This design was run with a modified .lib file in place of the original IHP SG13G2 PDK's. Gate delays, capacitances and power were changed (see the excerpt below), so these are not the results of the original IHP SG13G2. The PDK's .lef, .gds and wire RC files are unchanged.

[src/rtl/bus_fifo_pkg.sv]
// Shared types and helpers for the bus port FIFO pair.
// Used by sync_fifo_fwft and bus_port_fifo (see BUS_PORT_FIFO_STATS_EN in the top).
package bus_fifo_pkg;

    typedef enum logic [1:0] {
        EMPTY,
        PARTIAL,
        FULL
    } fifo_state_e;

    localparam int unsigned OVF_TX = 0;
    localparam int unsigned OVF_RX = 1;

    // Pointer advance that wraps at depth-1, so non-power-of-2 depths work.
    function automatic int unsigned ptr_inc(input int unsigned ptr, input int unsigned depth);
        return (ptr == depth - 1) ? 0 : ptr + 1;
    endfunction

endpackage

[src/rtl/sync_fifo_fwft.sv]
// Single-clock first-word-fall-through FIFO with sticky overflow flag.
// Output reads 0 when empty; push while full is accepted only if a pop happens the same cycle.
module sync_fifo_fwft
    import bus_fifo_pkg::*;
#(
    parameter int unsigned pckg_sz = 4,
    parameter int unsigned depth   = 8
) (
    input  logic                       clk,
    input  logic                       reset,
    input  logic                       wr,
    input  logic [pckg_sz-1:0]         din,
    input  logic                       rd,
    output logic [pckg_sz-1:0]         dout,
    output logic                       empty,
    output logic                       full,
    output logic                       ovf,
    output logic [$clog2(depth+1)-1:0] count
);

    localparam int unsigned PtrW = (depth > 1) ? $clog2(depth) : 1;
    localparam int unsigned CntW = $clog2(depth + 1);

    logic [pckg_sz-1:0] mem [depth];
    logic [PtrW-1:0]    rd_ptr_q, wr_ptr_q;
    logic [CntW-1:0]    count_q;
    logic               ovf_q;
    fifo_state_e        state;
    logic               do_rd, do_wr;

    always_comb begin
        state = PARTIAL;
        if (count_q == '0) begin
            state = EMPTY;
        end else if (count_q == CntW'(depth)) begin
            state = FULL;
        end
    end

    assign empty = (state == EMPTY);
    assign full  = (state == FULL);

    // A pop frees the slot, so a simultaneous push into a full FIFO still lands.
    assign do_rd = rd && !empty;
    assign do_wr = wr && (!full || do_rd);

    always_ff @(posedge clk or negedge reset) begin
        if (!reset) begin
            rd_ptr_q <= '0;
            wr_ptr_q <= '0;
            count_q  <= '0;
            ovf_q    <= 1'b0;
        end else begin
            if (do_wr) begin
                wr_ptr_q <= PtrW'(ptr_inc(32'(wr_ptr_q), depth));
            end
            if (do_rd) begin
                rd_ptr_q <= PtrW'(ptr_inc(32'(rd_ptr_q), depth));
            end
            if (do_wr && !do_rd) begin
                count_q <= count_q + 1'b1;
            end else if (do_rd && !do_wr) begin
                count_q <= count_q - 1'b1;
            end
            if (wr && full && !rd) begin
                ovf_q <= 1'b1;
            end
        end
    end

    always_ff @(posedge clk) begin
        if (do_wr) begin
            mem[wr_ptr_q] <= din;
        end
    end

    assign dout  = empty ? '0 : mem[rd_ptr_q];
    assign ovf   = ovf_q;
    assign count = count_q;

endmodule

[src/rtl/bus_port_fifo.sv]
// TX/RX FIFO pair between a device and one bus port.
// Define BUS_PORT_FIFO_STATS_EN to add accepted/dropped packet counters.
module bus_port_fifo
    import bus_fifo_pkg::*;
#(
    parameter int unsigned pckg_sz = 4,
    parameter int unsigned depth   = 8
) (
    input  logic               clk,
    input  logic               reset,
    input  logic               dev_push,
    input  logic [pckg_sz-1:0] dev_din,
    output logic               tx_full,
    output logic               pndng,
    output logic [pckg_sz-1:0] D_pop,
    input  logic               pop,
    input  logic               push,
    input  logic [pckg_sz-1:0] D_push,
    input  logic               dev_pop,
    output logic [pckg_sz-1:0] dev_dout,
    output logic               rx_pndng,
`ifdef BUS_PORT_FIFO_STATS_EN
    output logic [15:0]        tx_cnt_total,
    output logic [15:0]        rx_cnt_total,
    output logic [7:0]         drop_cnt,
`endif
    output logic [1:0]         ovf
);

    localparam int unsigned CntW = $clog2(depth + 1);

    logic            tx_empty, rx_empty, rx_full;
    logic            tx_ovf, rx_ovf;
    logic [CntW-1:0] tx_count, rx_count;

    sync_fifo_fwft #(
        .pckg_sz (pckg_sz),
        .depth   (depth)
    ) tx_fifo_i (
        .clk   (clk),
        .reset (reset),
        .wr    (dev_push),
        .din   (dev_din),
        .rd    (pop),
        .dout  (D_pop),
        .empty (tx_empty),
        .full  (tx_full),
        .ovf   (tx_ovf),
        .count (tx_count)
    );

    sync_fifo_fwft #(
        .pckg_sz (pckg_sz),
        .depth   (depth)
    ) rx_fifo_i (
        .clk   (clk),
        .reset (reset),
        .wr    (push),
        .din   (D_push),
        .rd    (dev_pop),
        .dout  (dev_dout),
        .empty (rx_empty),
        .full  (rx_full),
        .ovf   (rx_ovf),
        .count (rx_count)
    );

    assign pndng       = !tx_empty;
    assign rx_pndng    = !rx_empty;
    assign ovf[OVF_TX] = tx_ovf;
    assign ovf[OVF_RX] = rx_ovf;

`ifdef BUS_PORT_FIFO_STATS_EN
    logic        tx_acc, rx_acc, tx_drop, rx_drop;
    logic [15:0] tx_tot_q, rx_tot_q;
    logic [7:0]  drop_q;
    logic [8:0]  drop_sum;

    // Mirrors the FIFO accept rule: a full FIFO takes a push only alongside a pop.
    assign tx_acc  = dev_push && ((tx_count != CntW'(depth)) || (pop && tx_count != '0));
    assign rx_acc  = push && ((rx_count != CntW'(depth)) || (dev_pop && rx_count != '0));
    assign tx_drop = dev_push && tx_full && !pop;
    assign rx_drop = push && rx_full && !dev_pop;

    assign drop_sum = {1'b0, drop_q} + 9'(tx_drop) + 9'(rx_drop);

    always_ff @(posedge clk or negedge reset) begin
        if (!reset) begin
            tx_tot_q <= '0;
            rx_tot_q <= '0;
            drop_q   <= '0;
        end else begin
            tx_tot_q <= tx_tot_q + 16'(tx_acc);
            rx_tot_q <= rx_tot_q + 16'(rx_acc);
            drop_q   <= (drop_sum > 9'd255) ? 8'd255 : drop_sum[7:0];
        end
    end

    assign tx_cnt_total = tx_tot_q;
    assign rx_cnt_total = rx_tot_q;
    assign drop_cnt     = drop_q;
`endif

endmodule

[config.mk]
export PLATFORM = ihp-sg13g2
export DESIGN_NAME = bus_port_fifo
export DESIGN_NICKNAME = d
export VERILOG_FILES = /design/src/rtl/bus_fifo_pkg.sv /design/src/rtl/sync_fifo_fwft.sv /design/src/rtl/bus_port_fifo.sv
export SDC_FILE = /design/constraint.sdc
export NUM_CORES = 1
export LEC_CHECK = 0
export BUFFER_PORTS_ARGS = -buffer_cell sg13g2_buf_4
export CAP_MARGIN = 20
export CORE_UTILIZATION = 60
export CTS_CLUSTER_DIAMETER = 50
export DETAILED_ROUTE_END_ITERATION = 10
export GPL_TIMING_DRIVEN = 0
export LIB_FILES = /design/modified/sg13g2_stdcell_typ_1p20V_25C.lib
export PLACE_DENSITY = 0.93
export SETUP_SLACK_MARGIN = 0.05
export SYNTH_ARGS = -nofsm -noshare
export SYNTH_HDL_FRONTEND = slang
export SYNTH_SLANG_ARGS = --single-unit
export TNS_END_PERCENT = 30
[constraint.sdc]
create_clock -name clk -period 3 [get_ports clk]
set_input_delay 0.3 -clock clk [delete_from_list [all_inputs] [get_ports clk]]
set_output_delay 0.3 -clock clk [all_outputs]
set_load 0.1 [all_outputs]
[ihp-sg13g2_excerpts/config.mk]
# Excerpt of ihp-sg13g2/config.mk
# A value set with ?= is a default, which the design's own settings replace.
export DONT_USE_CELLS += \
sg13g2_lgcp_1 \
sg13g2_sighold \
sg13g2_slgcp_1 \
sg13g2_dfrbp_2
export MIN_ROUTING_LAYER    ?= Metal2
export MAX_ROUTING_LAYER    ?= Metal5
[ihp-sg13g2_excerpts/tech.lef]
# Excerpt of ihp-sg13g2/lef/sg13g2_tech.lef
LAYER Metal2
  TYPE ROUTING ;
  DIRECTION VERTICAL ;
  PITCH 0.48 ;
  WIDTH 0.20 ;
END Metal2
LAYER Metal3
  TYPE ROUTING ;
  DIRECTION HORIZONTAL ;
  PITCH 0.42 ;
  WIDTH 0.20 ;
END Metal3
LAYER Metal4
  TYPE ROUTING ;
  DIRECTION VERTICAL ;
  PITCH 0.48 ;
  WIDTH 0.20 ;
END Metal4
LAYER Metal5
  TYPE ROUTING ;
  DIRECTION HORIZONTAL ;
  PITCH 0.42 ;
  WIDTH 0.20 ;
END Metal5
# Excerpt of ihp-sg13g2/lef/sg13g2_stdcell.lef
SITE CoreSite
  CLASS CORE ;
  SIZE 0.48 BY 3.78 ;
END CoreSite
[ihp-sg13g2_excerpts/setRC.tcl]
# Excerpt of ihp-sg13g2/setRC.tcl
# Resistance in kohm and capacitance in pF, per um of wire. Final timing uses extracted values instead.
set_layer_rc -layer Metal2 -resistance 2.53519E-03 -capacitance 1.69121E-04
set_layer_rc -layer Metal3 -resistance 1.54329E-03 -capacitance 1.82832E-04
set_layer_rc -layer Metal4 -resistance 6.31424E-04 -capacitance 1.66454E-04
set_layer_rc -layer Metal5 -resistance 6.84051E-04 -capacitance 8.57431E-05
set_wire_rc -signal -resistance 2.07259E-03 -capacitance 1.73072E-04
set_wire_rc -clock -resistance 2.48603E-03 -capacitance 1.44812E-04
[ihp-sg13g2_excerpts/modified/cells.lib]
/* modified .lib: these are not the original PDK's values */
/* Excerpt of the modified library that the flow read. Cells: for some kinds of gate, the type with
   the most total area after synthesis of the first run. It also covers part of the worst setup path
   after layout of the first run. Some of that path's arcs have their delay table, with only the
   index points near the path's slews and loads. Further tables are examples, with their first few
   index points only. Other cells, attributes and tables are omitted. */
/* /design/modified/sg13g2_stdcell_typ_1p20V_25C.lib (modified) */
library (sg13g2_stdcell_typ_1p20V_25C) {
  delay_model : table_lookup;
  capacitive_load_unit (1,pf);
  leakage_power_unit : "1pW";
  time_unit : "1ns";
  voltage_unit : "1V";
  input_threshold_pct_fall : 50;
  input_threshold_pct_rise : 50;
  nom_voltage : 1.2;
  output_threshold_pct_fall : 50;
  output_threshold_pct_rise : 50;
  slew_lower_threshold_pct_fall : 20;
  slew_lower_threshold_pct_rise : 20;
  slew_upper_threshold_pct_fall : 80;
  slew_upper_threshold_pct_rise : 80;
  power_lut_template (POWER_7x7ds1) {
    variable_1 : input_transition_time;
    variable_2 : total_output_net_capacitance;
  }
  lu_table_template (TIMING_DELAY_7x7ds1) {
    variable_1 : input_net_transition;
    variable_2 : total_output_net_capacitance;
  }
  power_lut_template (passive_POWER_7x1ds1) {
    variable_1 : input_transition_time;
  }
  cell (sg13g2_a22oi_1) {
    area : 10.8486;
    cell_leakage_power : 72.2098;
    pin (Y) {
      direction : "output";
      function : "!((A1*A2)+(B1*B2))";
      max_capacitance : 0.3;
      timing () {
        related_pin : "A1";
        timing_sense : negative_unate;
        timing_type : combinational;
        cell_rise (TIMING_DELAY_7x7ds1) {
          index_1 ("0.0186, 0.0966, 0.174");
          index_2 ("0.001, 0.0234");
          values ( \
            "0.0578606, 0.198539", \
            "0.08777, 0.234176", \
            "0.105556, 0.26384" \
          );
        }
      }
    }
    pin (A1) {
      direction : "input";
      capacitance : 0.0026691;
    }
    pin (A2) {
      direction : "input";
      capacitance : 0.00266229;
    }
    pin (B1) {
      direction : "input";
      capacitance : 0.00261257;
    }
    pin (B2) {
      direction : "input";
      capacitance : 0.00259324;
    }
  }
  cell (sg13g2_and3_1) {
    area : 12.7008;
    cell_leakage_power : 65.9979;
    pin (X) {
      direction : "output";
      function : "(A*B*C)";
      max_capacitance : 0.3;
      timing () {
        related_pin : "A";
        timing_sense : positive_unate;
        timing_type : combinational;
        cell_fall (TIMING_DELAY_7x7ds1) {
          index_1 ("0.0966, 0.174");
          index_2 ("0.001, 0.0234");
          values ( \
            "0.090294, 0.14587", \
            "0.111437, 0.168594" \
          );
        }
      }
    }
    pin (A) {
      direction : "input";
      capacitance : 0.00182572;
    }
    pin (B) {
      direction : "input";
      capacitance : 0.00181038;
    }
    pin (C) {
      direction : "input";
      capacitance : 0.00181619;
    }
  }
  cell (sg13g2_buf_1) {
    area : 7.2576;
    cell_leakage_power : 68.3965;
    pin (X) {
      direction : "output";
      function : "A";
      max_capacitance : 0.3;
    }
    pin (A) {
      direction : "input";
      capacitance : 0.00169754;
    }
  }
  cell (sg13g2_buf_4) {
    area : 14.5152;
    pin (X) {
      direction : "output";
      function : "A";
      max_capacitance : 1.2;
      timing () {
        related_pin : "A";
        timing_sense : positive_unate;
        timing_type : combinational;
        cell_fall (TIMING_DELAY_7x7ds1) {
          index_1 ("0.0186, 0.0966");
          index_2 ("0.0936, 0.156, 0.2592");
          values ( \
            "0.119047, 0.152335, 0.206773", \
            "0.155152, 0.188587, 0.242949" \
          );
        }
      }
    }
    pin (A) {
      direction : "input";
      capacitance : 0.00277661;
    }
  }
  cell (sg13g2_dfrbpq_1) {
    area : 48.9888;
    cell_leakage_power : 382.887;
    pin (Q) {
      direction : "output";
      function : "IQ";
      max_capacitance : 0.3;
      timing () {
        related_pin : "CLK";
        timing_sense : non_unate;
        timing_type : rising_edge;
        cell_fall (TIMING_DELAY_7x7ds1) {
          index_1 ("0.0186, 0.0966, 0.174");
          index_2 ("0.001, 0.0234");
          values ( \
            "0.158914, 0.215392", \
            "0.197651, 0.254259", \
            "0.223692, 0.28027" \
          );
        }
      }
    }
    pin (CLK) {
      direction : "input";
      capacitance : 0.00224344;
      internal_power () {
        rise_power (passive_POWER_7x1ds1) {
          index_1 ("0.0186, 0.0966, 0.174");
          values ( \
            "0.0117096, 0.0113001, 0.0113281" \
          );
        }
      }
    }
    pin (D) {
      direction : "input";
      capacitance : 0.00114989;
    }
    pin (RESET_B) {
      direction : "input";
      capacitance : 0.00412019;
    }
    ff (IQ,IQN) {
      clear : "RESET_B'";
      clocked_on : "CLK";
      next_state : "D";
    }
  }
  cell (sg13g2_inv_1) {
    area : 5.4432;
    cell_leakage_power : 30.8716;
    pin (Y) {
      direction : "output";
      function : "!(A)";
      max_capacitance : 0.3;
      timing () {
        related_pin : "A";
        timing_sense : negative_unate;
        timing_type : combinational;
        cell_fall (TIMING_DELAY_7x7ds1) {
          index_1 ("0.3294, 0.6408");
          index_2 ("0.0234, 0.039");
          values ( \
            "0.206897, 0.265157", \
            "0.283654, 0.362594" \
          );
        }
      }
    }
    pin (A) {
      direction : "input";
      capacitance : 0.00209324;
    }
  }
  cell (sg13g2_mux2_1) {
    area : 18.144;
    cell_leakage_power : 167.511;
    pin (X) {
      direction : "output";
      function : "(!S*A0)+(S*A1)";
      max_capacitance : 0.3;
      timing () {
        related_pin : "A0";
        timing_sense : positive_unate;
        timing_type : combinational;
        cell_rise (TIMING_DELAY_7x7ds1) {
          index_1 ("0.0186, 0.0966");
          index_2 ("0.001, 0.0234");
          values ( \
            "0.119754, 0.2268", \
            "0.173586, 0.281136" \
          );
        }
      }
      internal_power () {
        related_pin : "S";
        rise_power (POWER_7x7ds1) {
          index_1 ("0.0186, 0.0966");
          index_2 ("0.001, 0.0234, 0.039");
          values ( \
            "0.0115275, 0.0120109, 0.0120458", \
            "0.0114115, 0.0118703, 0.0119445" \
          );
        }
      }
    }
    pin (A0) {
      direction : "input";
      capacitance : 0.00269713;
    }
    pin (A1) {
      direction : "input";
      capacitance : 0.00279807;
    }
    pin (S) {
      direction : "input";
      capacitance : 0.0048988;
    }
  }
  cell (sg13g2_nand2b_1) {
    area : 9.072;
    cell_leakage_power : 50.161;
    pin (Y) {
      direction : "output";
      function : "!(!A_N*B)";
      max_capacitance : 0.3;
      timing () {
        related_pin : "A_N";
        timing_sense : positive_unate;
        timing_type : combinational;
        cell_rise (TIMING_DELAY_7x7ds1) {
          index_1 ("0.0186, 0.0966");
          index_2 ("0.001, 0.0234");
          values ( \
            "0.0552153, 0.124617", \
            "0.0905676, 0.160574" \
          );
        }
      }
      internal_power () {
        related_pin : "B";
        rise_power (POWER_7x7ds1) {
          index_1 ("0.0186, 0.0966");
          index_2 ("0.001, 0.0234");
          values ( \
            "0.00179263, 0.00192698", \
            "0.00166569, 0.00181124" \
          );
        }
      }
    }
    pin (A_N) {
      direction : "input";
      capacitance : 0.00163679;
    }
    pin (B) {
      direction : "input";
      capacitance : 0.00220852;
    }
  }
  cell (sg13g2_nor2_1) {
    area : 7.2576;
    cell_leakage_power : 63.8511;
    pin (Y) {
      direction : "output";
      function : "!(A+B)";
      max_capacitance : 0.3;
    }
    pin (A) {
      direction : "input";
      capacitance : 0.00270621;
    }
    pin (B) {
      direction : "input";
      capacitance : 0.00259796;
    }
  }
  cell (sg13g2_nor4_1) {
    area : 10.8864;
    pin (Y) {
      direction : "output";
      function : "!(A+B+C+D)";
      max_capacitance : 0.3;
      timing () {
        related_pin : "B";
        timing_sense : negative_unate;
        timing_type : combinational;
        cell_rise (TIMING_DELAY_7x7ds1) {
          index_1 ("0.0966, 0.174");
          index_2 ("0.001, 0.0234");
          values ( \
            "0.231259, 0.686982", \
            "0.259751, 0.722689" \
          );
        }
      }
    }
    pin (A) {
      direction : "input";
      capacitance : 0.00265821;
    }
    pin (B) {
      direction : "input";
      capacitance : 0.00267267;
    }
    pin (C) {
      direction : "input";
      capacitance : 0.00264537;
    }
    pin (D) {
      direction : "input";
      capacitance : 0.00252101;
    }
  }
  cell (sg13g2_o21ai_1) {
    area : 9.072;
    cell_leakage_power : 56.988;
    pin (Y) {
      direction : "output";
      function : "!((A1+A2)*B1)";
      max_capacitance : 0.3;
      timing () {
        related_pin : "A1";
        timing_sense : negative_unate;
        timing_type : combinational;
        cell_rise (TIMING_DELAY_7x7ds1) {
          index_1 ("0.0186, 0.0966");
          index_2 ("0.001, 0.0234");
          values ( \
            "0.0614942, 0.205737", \
            "0.0877204, 0.235549" \
          );
        }
      }
    }
    pin (A1) {
      direction : "input";
      capacitance : 0.00269724;
    }
    pin (A2) {
      direction : "input";
      capacitance : 0.00267248;
    }
    pin (B1) {
      direction : "input";
      capacitance : 0.0025677;
    }
  }
  cell (sg13g2_or2_1) {
    area : 9.072;
    cell_leakage_power : 71.2349;
    pin (X) {
      direction : "output";
      function : "(A+B)";
      max_capacitance : 0.3;
      timing () {
        related_pin : "A";
        timing_sense : positive_unate;
        timing_type : combinational;
        cell_rise (TIMING_DELAY_7x7ds1) {
          index_1 ("0.0186, 0.0966, 0.174");
          index_2 ("0.001, 0.0234");
          values ( \
            "0.0636944, 0.138245", \
            "0.105689, 0.180832", \
            "0.132772, 0.208896" \
          );
        }
      }
    }
    pin (A) {
      direction : "input";
      capacitance : 0.00224656;
    }
    pin (B) {
      direction : "input";
      capacitance : 0.00209038;
    }
  }
  cell (sg13g2_tiehi) {
    area : 7.2576;
    cell_leakage_power : 31.3557;
    pin (L_HI) {
      direction : "output";
      function : "1";
    }
  }
  cell (sg13g2_xnor2_1) {
    area : 14.5152;
    cell_leakage_power : 77.9068;
    pin (Y) {
      direction : "output";
      function : "!(A^B)";
      max_capacitance : 0.3;
      timing () {
        related_pin : "A";
        timing_sense : non_unate;
        timing_type : combinational;
        cell_rise (TIMING_DELAY_7x7ds1) {
          index_1 ("0.0186, 0.0966");
          index_2 ("0.001, 0.0234, 0.039");
          values ( \
            "0.0707149, 0.24234, 0.359251", \
            "0.106519, 0.284158, 0.401543" \
          );
        }
      }
    }
    pin (A) {
      direction : "input";
      capacitance : 0.00404769;
    }
    pin (B) {
      direction : "input";
      capacitance : 0.00366358;
    }
  }
}
The following results are with the modified .lib, not the original.
# Word level (Yosys, flattened, before mapping)
# Memory sizes are Yosys's and may differ from the RTL's.
# Index checks and enable logic that the tools add are counted.
# classes
mux	18
eq_ne	8
reduce_logical	30
add_sub_neg	8
# op_table
op	count
4-bit two-way mux	6
3-bit by 1-bit adder with 3-bit output (second input constant)	4
3-bit == test (second input constant)	4
1-bit logical AND	12
3-bit two-way mux	4
1-bit zero test	10
4-bit by 1-bit adder with 4-bit output (second input constant)	2
4-bit == test (second input constant)	2
4-bit zero test	2
2-bit two-way mux	4
4-bit by 1-bit subtractor with 4-bit output (second input constant)	2
2-bit == test (second input constant)	2
2-bit zero test	2
1-bit two-way mux	4
2-bit nonzero test	2
1-bit logical OR	2
# word_totals
ram_bits	64
register_bits	22
memories	2
output_inout_bits	13
# memory_table
name	words	word_bits	rd	rd_ports_with_merged_regs	wr	line	source
rx_fifo_i.mem	8	4	1	0	1	sync_fifo_fwft.sv:24	logic [pckg_sz-1:0] mem [depth];
tx_fifo_i.mem	8	4	1	0	1	sync_fifo_fwft.sv:24	

# Depth between registers and ports, before layout
# Gate-level depths: netlist of the first run.
# logic_depth
ltp_word	12
depth_mapped	7

# By module
# Synthesis of the first run repeated with hierarchy kept, for this count alone.
# hier_totals
hier_cells	423
hier_area_um2	8166.0
# by_module_without_submodules
mod	cells_each	area_per_inst_um2	instances
sync_fifo_fwft at rx_fifo_i	209	4069.4	1
sync_fifo_fwft at tx_fifo_i	210	4060.3	1
bus_port_fifo	4	36.3	1

# Worst setup path after synthesis of the first run
# No wires, ideal clock.
# synth_timing
kind	register -> output
from	register rx_fifo_i.count_q[1], in the netlist rx_fifo_i.count[1]
to	output dev_dout[0]
n_path_buf	1
path_slack_ps	1302
required_time_ps	2700
path_stages_with_launch	5
t_arrival_ps	1398
cell_sequence	dfrbpq_1 buf_1 nor4_1 inv_1 and3_1
# synth_between
elab_chain_cells	5
elab_cells_between_ends	6
# synth_lines
element	line	source
start, declared	sync_fifo_fwft.sv:26	logic [CntW-1:0] count_q;
start signal, assigned	sync_fifo_fwft.sv:61	count_q <= count_q + 1'b1;
start signal, assigned	sync_fifo_fwft.sv:63	count_q <= count_q - 1'b1;
4-bit == test	sync_fifo_fwft.sv:35	end else if (count_q == CntW'(depth)) begin
2-bit two-way mux	sync_fifo_fwft.sv:35	
2-bit two-way mux (*)	sync_fifo_fwft.sv:33	if (count_q == '0) begin
2-bit zero test (*)	sync_fifo_fwft.sv:40	assign empty = (state == EMPTY);
4-bit two-way mux (*)	sync_fifo_fwft.sv:77	assign dout = empty ? '0 : mem[rd_ptr_q];
end, declared	bus_port_fifo.sv:20	output logic [pckg_sz-1:0] dev_dout,
# Mark *: on every way between the ends. The rest lies on a longest branch, timed or not.

# Final worst setup path of the first run
# layout_timing
from	register rx_fifo_i.count_q[1], in the netlist rx_fifo_i.count[1]
to	output dev_dout[1]
# Same word-level chain as after synthesis.

# The excerpt's cells in the synthesized netlist of the first run
# synth_cells_by_type
lib_cell	count	total_area_um2
dfrbpq_1	86	4213.0
mux2_1	70	1270.1
nand2b_1	42	381.0
o21ai_1	39	353.8
buf_1	47	341.1
a22oi_1	26	282.1
nor2_1	21	152.4
and3_1	11	139.7
xnor2_1	8	116.1
inv_1	10	54.4
nor4_1	3	32.7
or2_1	3	27.2
tiehi	1	7.3
types not in the excerpt (17)	66	680.4
total	433	8051.3

# Slew, load and delay along the final worst setup path of the first run
# Extracted parasitics: loads include the wires, and delays are computed at the effective capacitance, not at the whole load.
# layout_path_start
kind	register -> output
launch_clk_at_ns	0.2801
# layout_arcs
lib_cell	pins	edges	input_wire_delay_ns	input_transition_ns	load_cap_pF	arc_delay_ns
dfrbpq_1	CLK to Q	rise to fall	0.0000	0.0295	0.0119	0.1918
buf_1	A to X	fall to fall	0.0002	0.0464	0.0128	0.0879
buf_1	A to X	fall to fall	0.0002	0.0455	0.0342	0.1348
nor4_1	B to Y	fall to rise	0.0008	0.1048	0.0106	0.4309
inv_1	A to Y	rise to fall	0.0001	0.4078	0.0247	0.2312
and3_1	A to X	fall to fall	0.0008	0.1635	0.0084	0.1274
buf_4	A to X	fall to fall	0.0001	0.0378	0.1040	0.1323
# layout_capture
t_arrival_ns	1.6203
required_time_ns	2.7000
path_slack_ns	1.0797

The following results are with the modified .lib, not the original.
==> results_dict.tcl, run 1 <==
set metrics [dict create \
    clk_pin_slew_ns 0.03 \
    final_common_cell "dfrbpq_1" \
    yosys.area_share.simple 0.154 \
    required_ns 2.70 \
    postCtsSetupBuffers 0 \
    fin_crit_ns 1.92 \
    cp-start-kind "flop" \
    cp.arrival_ns 1.62 \
    p_sw_mw 1.58 \
    fin_crit_sh 0.640 \
    grt_pass1_vias 3414 \
    h-tree-depth 4 \
    yosysUniqueCellTypes 30 \
    synth_comb_area_leader "multiplexers" \
    mostFrequentLayoutCells "86 x dfrbpq_1, 70 x mux2_1, 65 x buf_1" \
    start_util 0.616 \
    seqPwrFrac 0.502 \
    fmax_mhz 521 \
    die_h_um 151 \
    diodes 0 \
    netlist_area_um2 8050 \
    drtIter0Drc 213 \
    final_area_um2 9320 \
    drv_fanout 1 \
    cts_buffers 17 \
    finalSetupTns_ns 0 \
    die_area_um2 22800 \
    maxSlewHeadroom 0.824 \
    wl_metal2_um 7530 \
    grt_pass1_wl_um 22500 \
    p_comb_frac 0.389 \
    slew_viol_final 0 \
    place_congestion 0.479 \
    syn_to_final_growth_pct 15.7 \
    total_power_mw 5.25 \
    die_width_um 151 \
    ctsHoldBuffers 0 \
    cp_max_fo 8 \
    critical_path_class "flop to primary output" \
    synth_seq_cells 86 \
    nNetsFinal 563 \
    viasPerCell 6.08 \
    peakVddDrop_mv 5.84 \
    crit_path_end_kind "primary output" \
    muxShareOfSynthArea 0.158 \
    synth_compound_area_frac 0.0862 \
    run_status "finished with violations" \
    core_area_um2 13100 \
    routed_wl_um 13700 \
    grt_overflow_total 0 \
    cts_tree "done" \
    avgSynthCellArea_um2 18.6 \
    grt_max_degree 17 \
    root_buffer "buf_4" \
    hold_viol 0 \
    num_vias 3389 \
    dp_hpwl_um 10200 \
    maxCapViolCount 0 \
    p_int_mw 3.66 \
    nWellTaps 0 \
    cts_sinks 86 \
    track_usage 0.0889 \
    ant_nets 0 \
    hold_class "flop to flop" \
    swShare 0.302 \
    yosysSeqAreaShare 0.523 \
    fin_skew_ns 0.00370 \
    ioPinCount 27 \
    top_layer_used "Metal4" \
    worstMarginPinSlew_ns 0.442 \
    cts_buffer_depth 2 \
    yosys_warnings 1 \
    rows 30 \
    place_area_um2 8870 \
    insertion_delay_ns 0.28 \
    drc 0 \
    cts_resized 0 \
    dp_cells 530 \
    grt_setup_unrepaired "false" \
    final_cells 557 \
    dr.pass1.iters 4 \
    antenna_found_initial 0 \
    violations "max-fanout violations" \
    power.density_nw_per_um2 563 \
    setup_viol 0 \
    wl_metal3_um 5080 \
    drive_gt1_frac 0.0772 \
    port_buffers 16 \
    synth_xor_area_frac 0.0198 \
    clkPwrFrac 0.109 \
    routedWlPerCell_um 24.6 \
    dr_wl_metal4_um 1090 \
    p_leak_nw 173 \
    synthCells 433 \
]
-- synthesized netlist by cell type (all sizes together) --
cell    count  share of area
a21o        1         0.0016
a21oi       5         0.0056
a22oi      26          0.035
and2        5         0.0056
and3       11          0.017
and4        1         0.0018
buf        53          0.051
dfrbpq     86           0.52
inv        10         0.0068
mux2       70           0.16
nand2      12          0.011
nand2b     42          0.047
nand3       7         0.0079
nand3b      2         0.0032
nand4       5         0.0068
nor2       21          0.019
nor2b       9          0.010
nor3        6         0.0095
nor4        4         0.0068
o21ai      39          0.044
or2         3         0.0034
or3         2         0.0032
or4         1         0.0018
tiehi       1        0.00090
xnor2       8          0.014
xor2        3         0.0054
-- power groups by stage --
| stage | clock network [mW] | registers (mW) | logic [mW] |
|---|---|---|---|
| after detailed placement | 0 | 2.65 | 2.02 |
| final | 0.572 | 2.63 | 2.04 |
| after global placement | 0 | 2.63 | 1.92 |
| after floorplan | 0 | 2.58 | 1.61 |
| after CTS | 0.582 | 2.64 | 2.05 |
| after global routing | 0.630 | 2.68 | 2.20 |
-- routing by layer --
layer	track usage	vias up
Metal1	-	1727
Metal2	0.254	1506
Metal3	0.114	156
Metal5	0	-
Metal4	0.00365	0
-- worst paths after layout --
check	slack, ns	to	cells past startpoint	startpoint
hold / removal	0.29	rx_fifo_i.ovf	1	rx_fifo_i.ovf
min in group asynchronous	0.40	tx_fifo_i.rd_ptr_q[0]	2	reset
setup / recovery	1.08	dev_dout[1]	6	rx_fifo_i.count[1]
max in group asynchronous	2.35	tx_fifo_i.count[1]	3	reset
setup reg to reg	1.29	rx_fifo_i.mem[7][0]	6	rx_fifo_i.count[2]
hold reg to reg	0.29	rx_fifo_i.ovf	1	rx_fifo_i.ovf
-- layout make-up --
cell class              count  area, um2
clock inverters            10       54.4
plain buffers              53        410
tie cells                  64        464
repair buffers             34        363
clock buffers              17        392
fillers                   567       3740
flip-flops and latches     86       4210
multi-input cells         283       3370
inverters                  10       54.4
-- per-stage QoR --
stage,setup slack [ns],hold WS (ns),util
detailed placement,1.35,0.286,0.679
floorplan,1.30,0.265,-
global placement,1.45,0.278,0.669
global route,0.882,0.306,0.713
finish,1.08,0.290,0.713
CTS,1.10,0.294,0.713
-- worst max-delay path: stages, from the launching register on --
cell and delay, ns:
dfrbpq_1 0.19, buf_1 0.09, buf_1 0.13, nor4_1 0.43
inv_1 0.23, and3_1 0.13, buf_4 0.13
-- state kept, by name, summed over array words and instances, names as in the netlist --
register / flops
rx_fifo_i.mem: 32
tx_fifo_i.count: 4
rx_fifo_i.wr_ptr_q: 3
tx_fifo_i.mem: 32
tx_fifo_i.ovf: 1
tx_fifo_i.rd_ptr_q: 3
rx_fifo_i.count: 4
rx_fifo_i.rd_ptr_q: 3
rx_fifo_i.ovf: 1
tx_fifo_i.wr_ptr_q: 3
-- cells by family (layout without fill, tap and decap cells) --
kind of cell,Yosys count,in the layout
AO/OA/AOI/OAI,71,71
XOR/XNOR,11,11
buffers and inverters,63,124
flip-flops,86,86
multiplexers,70,70
other,1,64
AND/OR/NAND/NOR,131,131
Note: power is estimated with default switching activity, not from simulation.
==> run 2, diff against run 1 <==
clock period = 1.85 ns   (was 3 ns; I/O delays follow)
The following results are with the modified .lib, not the original.
==> run 2 against run 1 <==
Net effect: the run still ends with max-fanout violations unresolved; cell area increased by 0.23%; register-to-register slack got worse by 1.1 ns; clock power increased by 62%; final cell count unchanged; first-iteration DRC count increased by 21%; hold slack got worse by 0.062 ns; clock skew about the same.
==> results_dict.tcl, run 2 (synthesis gave the netlist of run 1 again) <==
set metrics [dict create \
    drtIter0Drc 258 \
    core_area_um2 13100 \
    grt_pass1_vias 3414 \
    critical_path_class "flop to flop" \
    slew_viol_final 0 \
    p_comb_frac 0.390 \
    place_congestion 0.479 \
    cp-startpoint "rx_fifo_i.count[2]" \
    cp-start-kind "flop" \
    required_ns 2.00 \
    dr.pass1.iters 4 \
    hp-start "pop" \
    viasPerCell 6.11 \
    cts_buffers 17 \
    diodes 0 \
    setup_viol 0 \
    ff_latch_area_um2 4210 \
    clk_pin_slew_ns 0.03 \
    cts_sinks 86 \
    seqPwrFrac 0.501 \
    nNetsFinal 563 \
    fin_crit_ns 1.70 \
    track_usage 0.0889 \
    dp_cells 530 \
    power.density_nw_per_um2 913 \
    p_leak_nw 173 \
    root_buffer "buf_4" \
    finalSetupTns_ns 0 \
    grt_pass1_wl_um 22500 \
    dp_hpwl_um 10200 \
    violations "max-fanout violations" \
    cts_resized 0 \
    grt_setup_unrepaired "true" \
    syn_to_final_growth_pct 16.0 \
    final_cells 557 \
    num_vias 3401 \
    fin_crit_sh 0.920 \
    mostFrequentLayoutCells "86 x dfrbpq_1, 70 x mux2_1, 65 x buf_1" \
    peakVddDrop_mv 9.49 \
    routedWlPerCell_um 24.7 \
    fillerInstances 564 \
    p_int_mw 5.94 \
    swShare 0.303 \
    rows 30 \
    hold_viol 0 \
    port_buffers 16 \
    ctsHoldBuffers 0 \
    drive_gt1_frac 0.0808 \
    rr_startpoint "rx_fifo_i.count[2]" \
    die_h_um 151 \
    maxCapViolCount 0 \
    total_power_mw 8.53 \
    cts_tree "done" \
    drc 0 \
    fin_skew_ns 0.00346 \
    cp.arrival_ns 1.85 \
    insertion_delay_ns 0.28 \
    top_regs "rx_fifo_i.mem: 32 flops, tx_fifo_i.mem: 32 flops" \
    crit_path_end_kind "flop" \
    worstMarginPinSlew_ns 0.442 \
    grt_overflow_total 0 \
    cp_max_fo 8 \
    final_common_cell "dfrbpq_1" \
    hold_class "input port to flop" \
    p_sw_mw 2.58 \
    nWellTaps 0 \
    postCtsSetupBuffers 0 \
    start_util 0.616 \
    run_status "finished with violations" \
    ant_nets 0 \
    die_area_um2 22800 \
    ioPinCount 27 \
    clkPwrFrac 0.109 \
    whs_ns 0.229 \
    grt_max_degree 17 \
    fmax_mhz 588 \
    antenna_found_initial 0 \
    cts_buffer_depth 2 \
    routed_wl_um 13700 \
    maxSlewHeadroom 0.824 \
    drv_fanout 1 \
    die_width_um 151 \
    h-tree-depth 4 \
    multiInputGateArea_um2 3390 \
]
run 2: worst max-delay path: stages (launching register included):
cell	delay (ns)
dfrbpq_1	0.18
buf_8	0.07
buf_1	0.12
or3_1	0.24
nor3_2	0.35
nor3_2	0.31
mux2_1	0.30
run 2: metal layers:
| layer | up-vias | GRT usage | wire [um] | part of all wire |
|---|---|---|---|---|
| Metal5 | - | 0 | 5 | 0.00036 |
| Metal4 | 2 | 0.00365 | 888 | 0.065 |
| Metal3 | 145 | 0.114 | 5100 | 0.37 |
| Metal2 | 1526 | 0.254 | 7740 | 0.56 |
| Metal1 | 1728 | - | - | - |
run 2: cell type report:
class                           count  share of cell area
Inverter                           10             0.00583
Tie cell                           64              0.0497
Clock inverter                     10             0.00583
Timing Repair Buffer               34              0.0389
Buffer                             53              0.0439
Clock buffer                       17              0.0420
Sequential cell                    86               0.451
Multi-Input combinational cell    283               0.363
run 2: stage by stage:
stage          setup WS [ns]  instance area [um2]   util
6_report               0.148                 9340  0.715
5_1_grt               0.0406                 9340  0.715
4_1_cts               0.0604                 9320  0.713
3_5_place_dp           0.201                 8870  0.679
3_3_place_gp           0.366                 8740  0.669
2_1_floorplan          0.267                 8510      -
run 2: path summary, 6_finish.rpt:
check	end	cells after the start	slack, ns
worst min-delay path	tx_fifo_i.count[0]	4	0.23
max in group asynchronous	tx_fifo_i.count[1]	3	1.31
worst max-delay path	rx_fifo_i.mem[7][0]	6	0.15
worst max register to register	rx_fifo_i.mem[7][0]	6	0.15
min in group asynchronous	tx_fifo_i.rd_ptr_q[0]	2	0.28
worst min register to register	rx_fifo_i.ovf	1	0.29
run 2: power by group through the flow:
stage          Clock (mW)  Combinational (mW)  Sequential, mW
2_1_floorplan           0                2.61            4.18
3_3_place_gp            0                3.11            4.26
3_5_place_dp            0                3.28            4.30
4_1_cts             0.944                3.32            4.28
5_1_grt              1.02                3.57            4.35
6_report            0.927                3.33            4.27
==> run 3, diff against run 2 <==
PLACE_DENSITY = unset   (was 0.93)
PLACE_DENSITY_LB_ADDON = 0.1   (was unset)
The following results are with the modified .lib, not the original.
==> run 3 against run 2 <==
Net effect: the flow still finishes with violations (max-fanout violations); die area unchanged; power down 0.41%; via count down 3.5%; utilization up 0.069 points; critical path type unchanged; critical endpoint is now rx_fifo_i.mem[5][0]; largest cell class unchanged.
==> results_dict.tcl, run 3 (synthesis gave the netlist of run 1 again) <==
set metrics [dict create \
    seqPwrFrac 0.502 \
    grt_setup_unrepaired "true" \
    finalSetupTns_ns 0 \
    fin_crit_sh 0.900 \
    clk_pin_slew_ns 0.03 \
    fmax_mhz 600 \
    violations "max-fanout violations" \
    cts_tree "done" \
    final_cells 558 \
    drive_gt1_frac 0.0824 \
    drv_fanout 1 \
    rr_startpoint "rx_fifo_i.count[2]" \
    hold_class "input port to flop" \
    top_usage_layer "Metal2" \
    core_area_um2 13100 \
    diodes 0 \
    insertion_delay_ns 0.28 \
    mostFrequentLayoutCells "86 x dfrbpq_1, 70 x mux2_1, 65 x buf_1" \
    p_sw_mw 2.55 \
    cts_buffer_depth 2 \
    clkPwrFrac 0.110 \
    ioPinCount 27 \
    track_usage 0.0841 \
    place_congestion 0.508 \
    critical_path_class "flop to flop" \
    maxSlewHeadroom 0.823 \
    num_vias 3283 \
    wl_metal2_um 7210 \
    fin_skew_ns 0.00530 \
    grt_pass1_vias 3469 \
    port_buffers 16 \
    hp-start "dev_pop" \
    root_buffer "buf_4" \
    worstMarginPinSlew_ns 0.444 \
    p_comb_frac 0.388 \
    dr.pass1.iters 4 \
    cts_buffers 17 \
    metal3_usage 0.122 \
    swShare 0.300 \
    use_metal2 0.227 \
    hold_viol 0 \
    nWellTaps 0 \
    crit_path_end_kind "flop" \
    wl_metal3_um 5300 \
    nNetsFinal 564 \
    grt_overflow_total 0 \
    routedWlPerCell_um 23.3 \
    h-tree-depth 4 \
    p_leak_nw 170 \
    dr_wl_metal4_um 459 \
    drc 0 \
    dp_hpwl_um 9950 \
    dp_cells 531 \
    die_h_um 151 \
    top_regs "rx_fifo_i.mem: 32 flops, tx_fifo_i.mem: 32 flops" \
    die_area_um2 22800 \
    ant_nets 0 \
    cp-start-kind "flop" \
    cp-startpoint "rx_fifo_i.count[2]" \
    cp_max_fo 8 \
    maxCapViolCount 0 \
    routed_wl_um 13000 \
    required_ns 1.99 \
    cp.arrival_ns 1.81 \
    setup_viol 0 \
    drtIter0Drc 141 \
    p_int_mw 5.94 \
    fin_crit_ns 1.67 \
    grt_max_degree 17 \
    viasPerCell 5.88 \
    slew_viol_final 0 \
    final_common_cell "dfrbpq_1" \
    cts_sinks 86 \
    rows 30 \
    die_width_um 151 \
    gr-usage-metal4 0 \
    run_status "finished with violations" \
    peakVddDrop_mv 12.3 \
    syn_to_final_growth_pct 16.1 \
    antenna_found_initial 0 \
    grt_pass1_wl_um 21600 \
    start_util 0.616 \
    ctsHoldBuffers 0 \
    power.density_nw_per_um2 908 \
]
run 3: repair_timing:
| action | CTS | global route |
|---|---|---|
| setup buffers | 0 | 0 |
| setup endpoints to repair | 0 | 18 |
| gates resized for setup | 0 | 3 |
run 3: area by class of cell:
class                      count  area, um2
buffer                        53        410
inverter                      10       54.4
clock buffer                  17        392
timing repair buffer          35        372
clock inverter                10       54.4
fill                         581       3710
tie                           64        464
sequential                    86       4210
multi-input combinational    283       3390
run 3: final timing paths:
check | cells after the start | slack [ns] | endpoint
setup / recovery | 7 | 0.18 | rx_fifo_i.mem[5][0]
hold / removal | 4 | 0.21 | rx_fifo_i.count[2]
setup reg to reg | 7 | 0.18 | rx_fifo_i.mem[5][0]
hold reg to reg | 1 | 0.28 | tx_fifo_i.ovf
max in group asynchronous | 3 | 1.34 | tx_fifo_i.count[0]
min in group asynchronous | 2 | 0.24 | rx_fifo_i.rd_ptr_q[2]
run 3: power groups by stage:
stage | sequential [mW] | clock (mW) | combinational, mW
final | 4.26 | 0.932 | 3.29
after detailed placement | 4.29 | 0 | 3.27
after CTS | 4.27 | 0.957 | 3.29
after global placement | 4.26 | 0 | 3.14
after global routing | 4.34 | 1.03 | 3.55
after floorplan | 4.18 | 0 | 2.61
run 3: worst max-delay path, stage by stage (launching register included):
cell	delay, ns
dfrbpq_1	0.18
buf_8	0.07
buf_2	0.09
or3_1	0.19
nor3_2	0.38
or4_1	0.24
buf_2	0.11
mux2_1	0.27
run 3: routing by layer:
layer / vias to the layer above / share of wire
Metal5: - / 0.00046
Metal4: 2 / 0.035
Metal3: 97 / 0.41
Metal2: 1451 / 0.56
Metal1: 1733 / -
run 3: through the flow:
step | total power [mW] | setup slack [ns] | util | hold slack (ns) | cell area, um2
after CTS | 8.51 | 0.129 | 0.714 | 0.198 | 9330
after floorplan | 6.79 | 0.267 | - | 0.265 | 8510
final | 8.49 | 0.184 | 0.716 | 0.212 | 9350
after global routing | 8.92 | 0.0473 | 0.716 | 0.213 | 9350
after detailed placement | 7.56 | 0.165 | 0.680 | 0.279 | 8880
after global placement | 7.40 | 0.338 | 0.669 | 0.275 | 8740
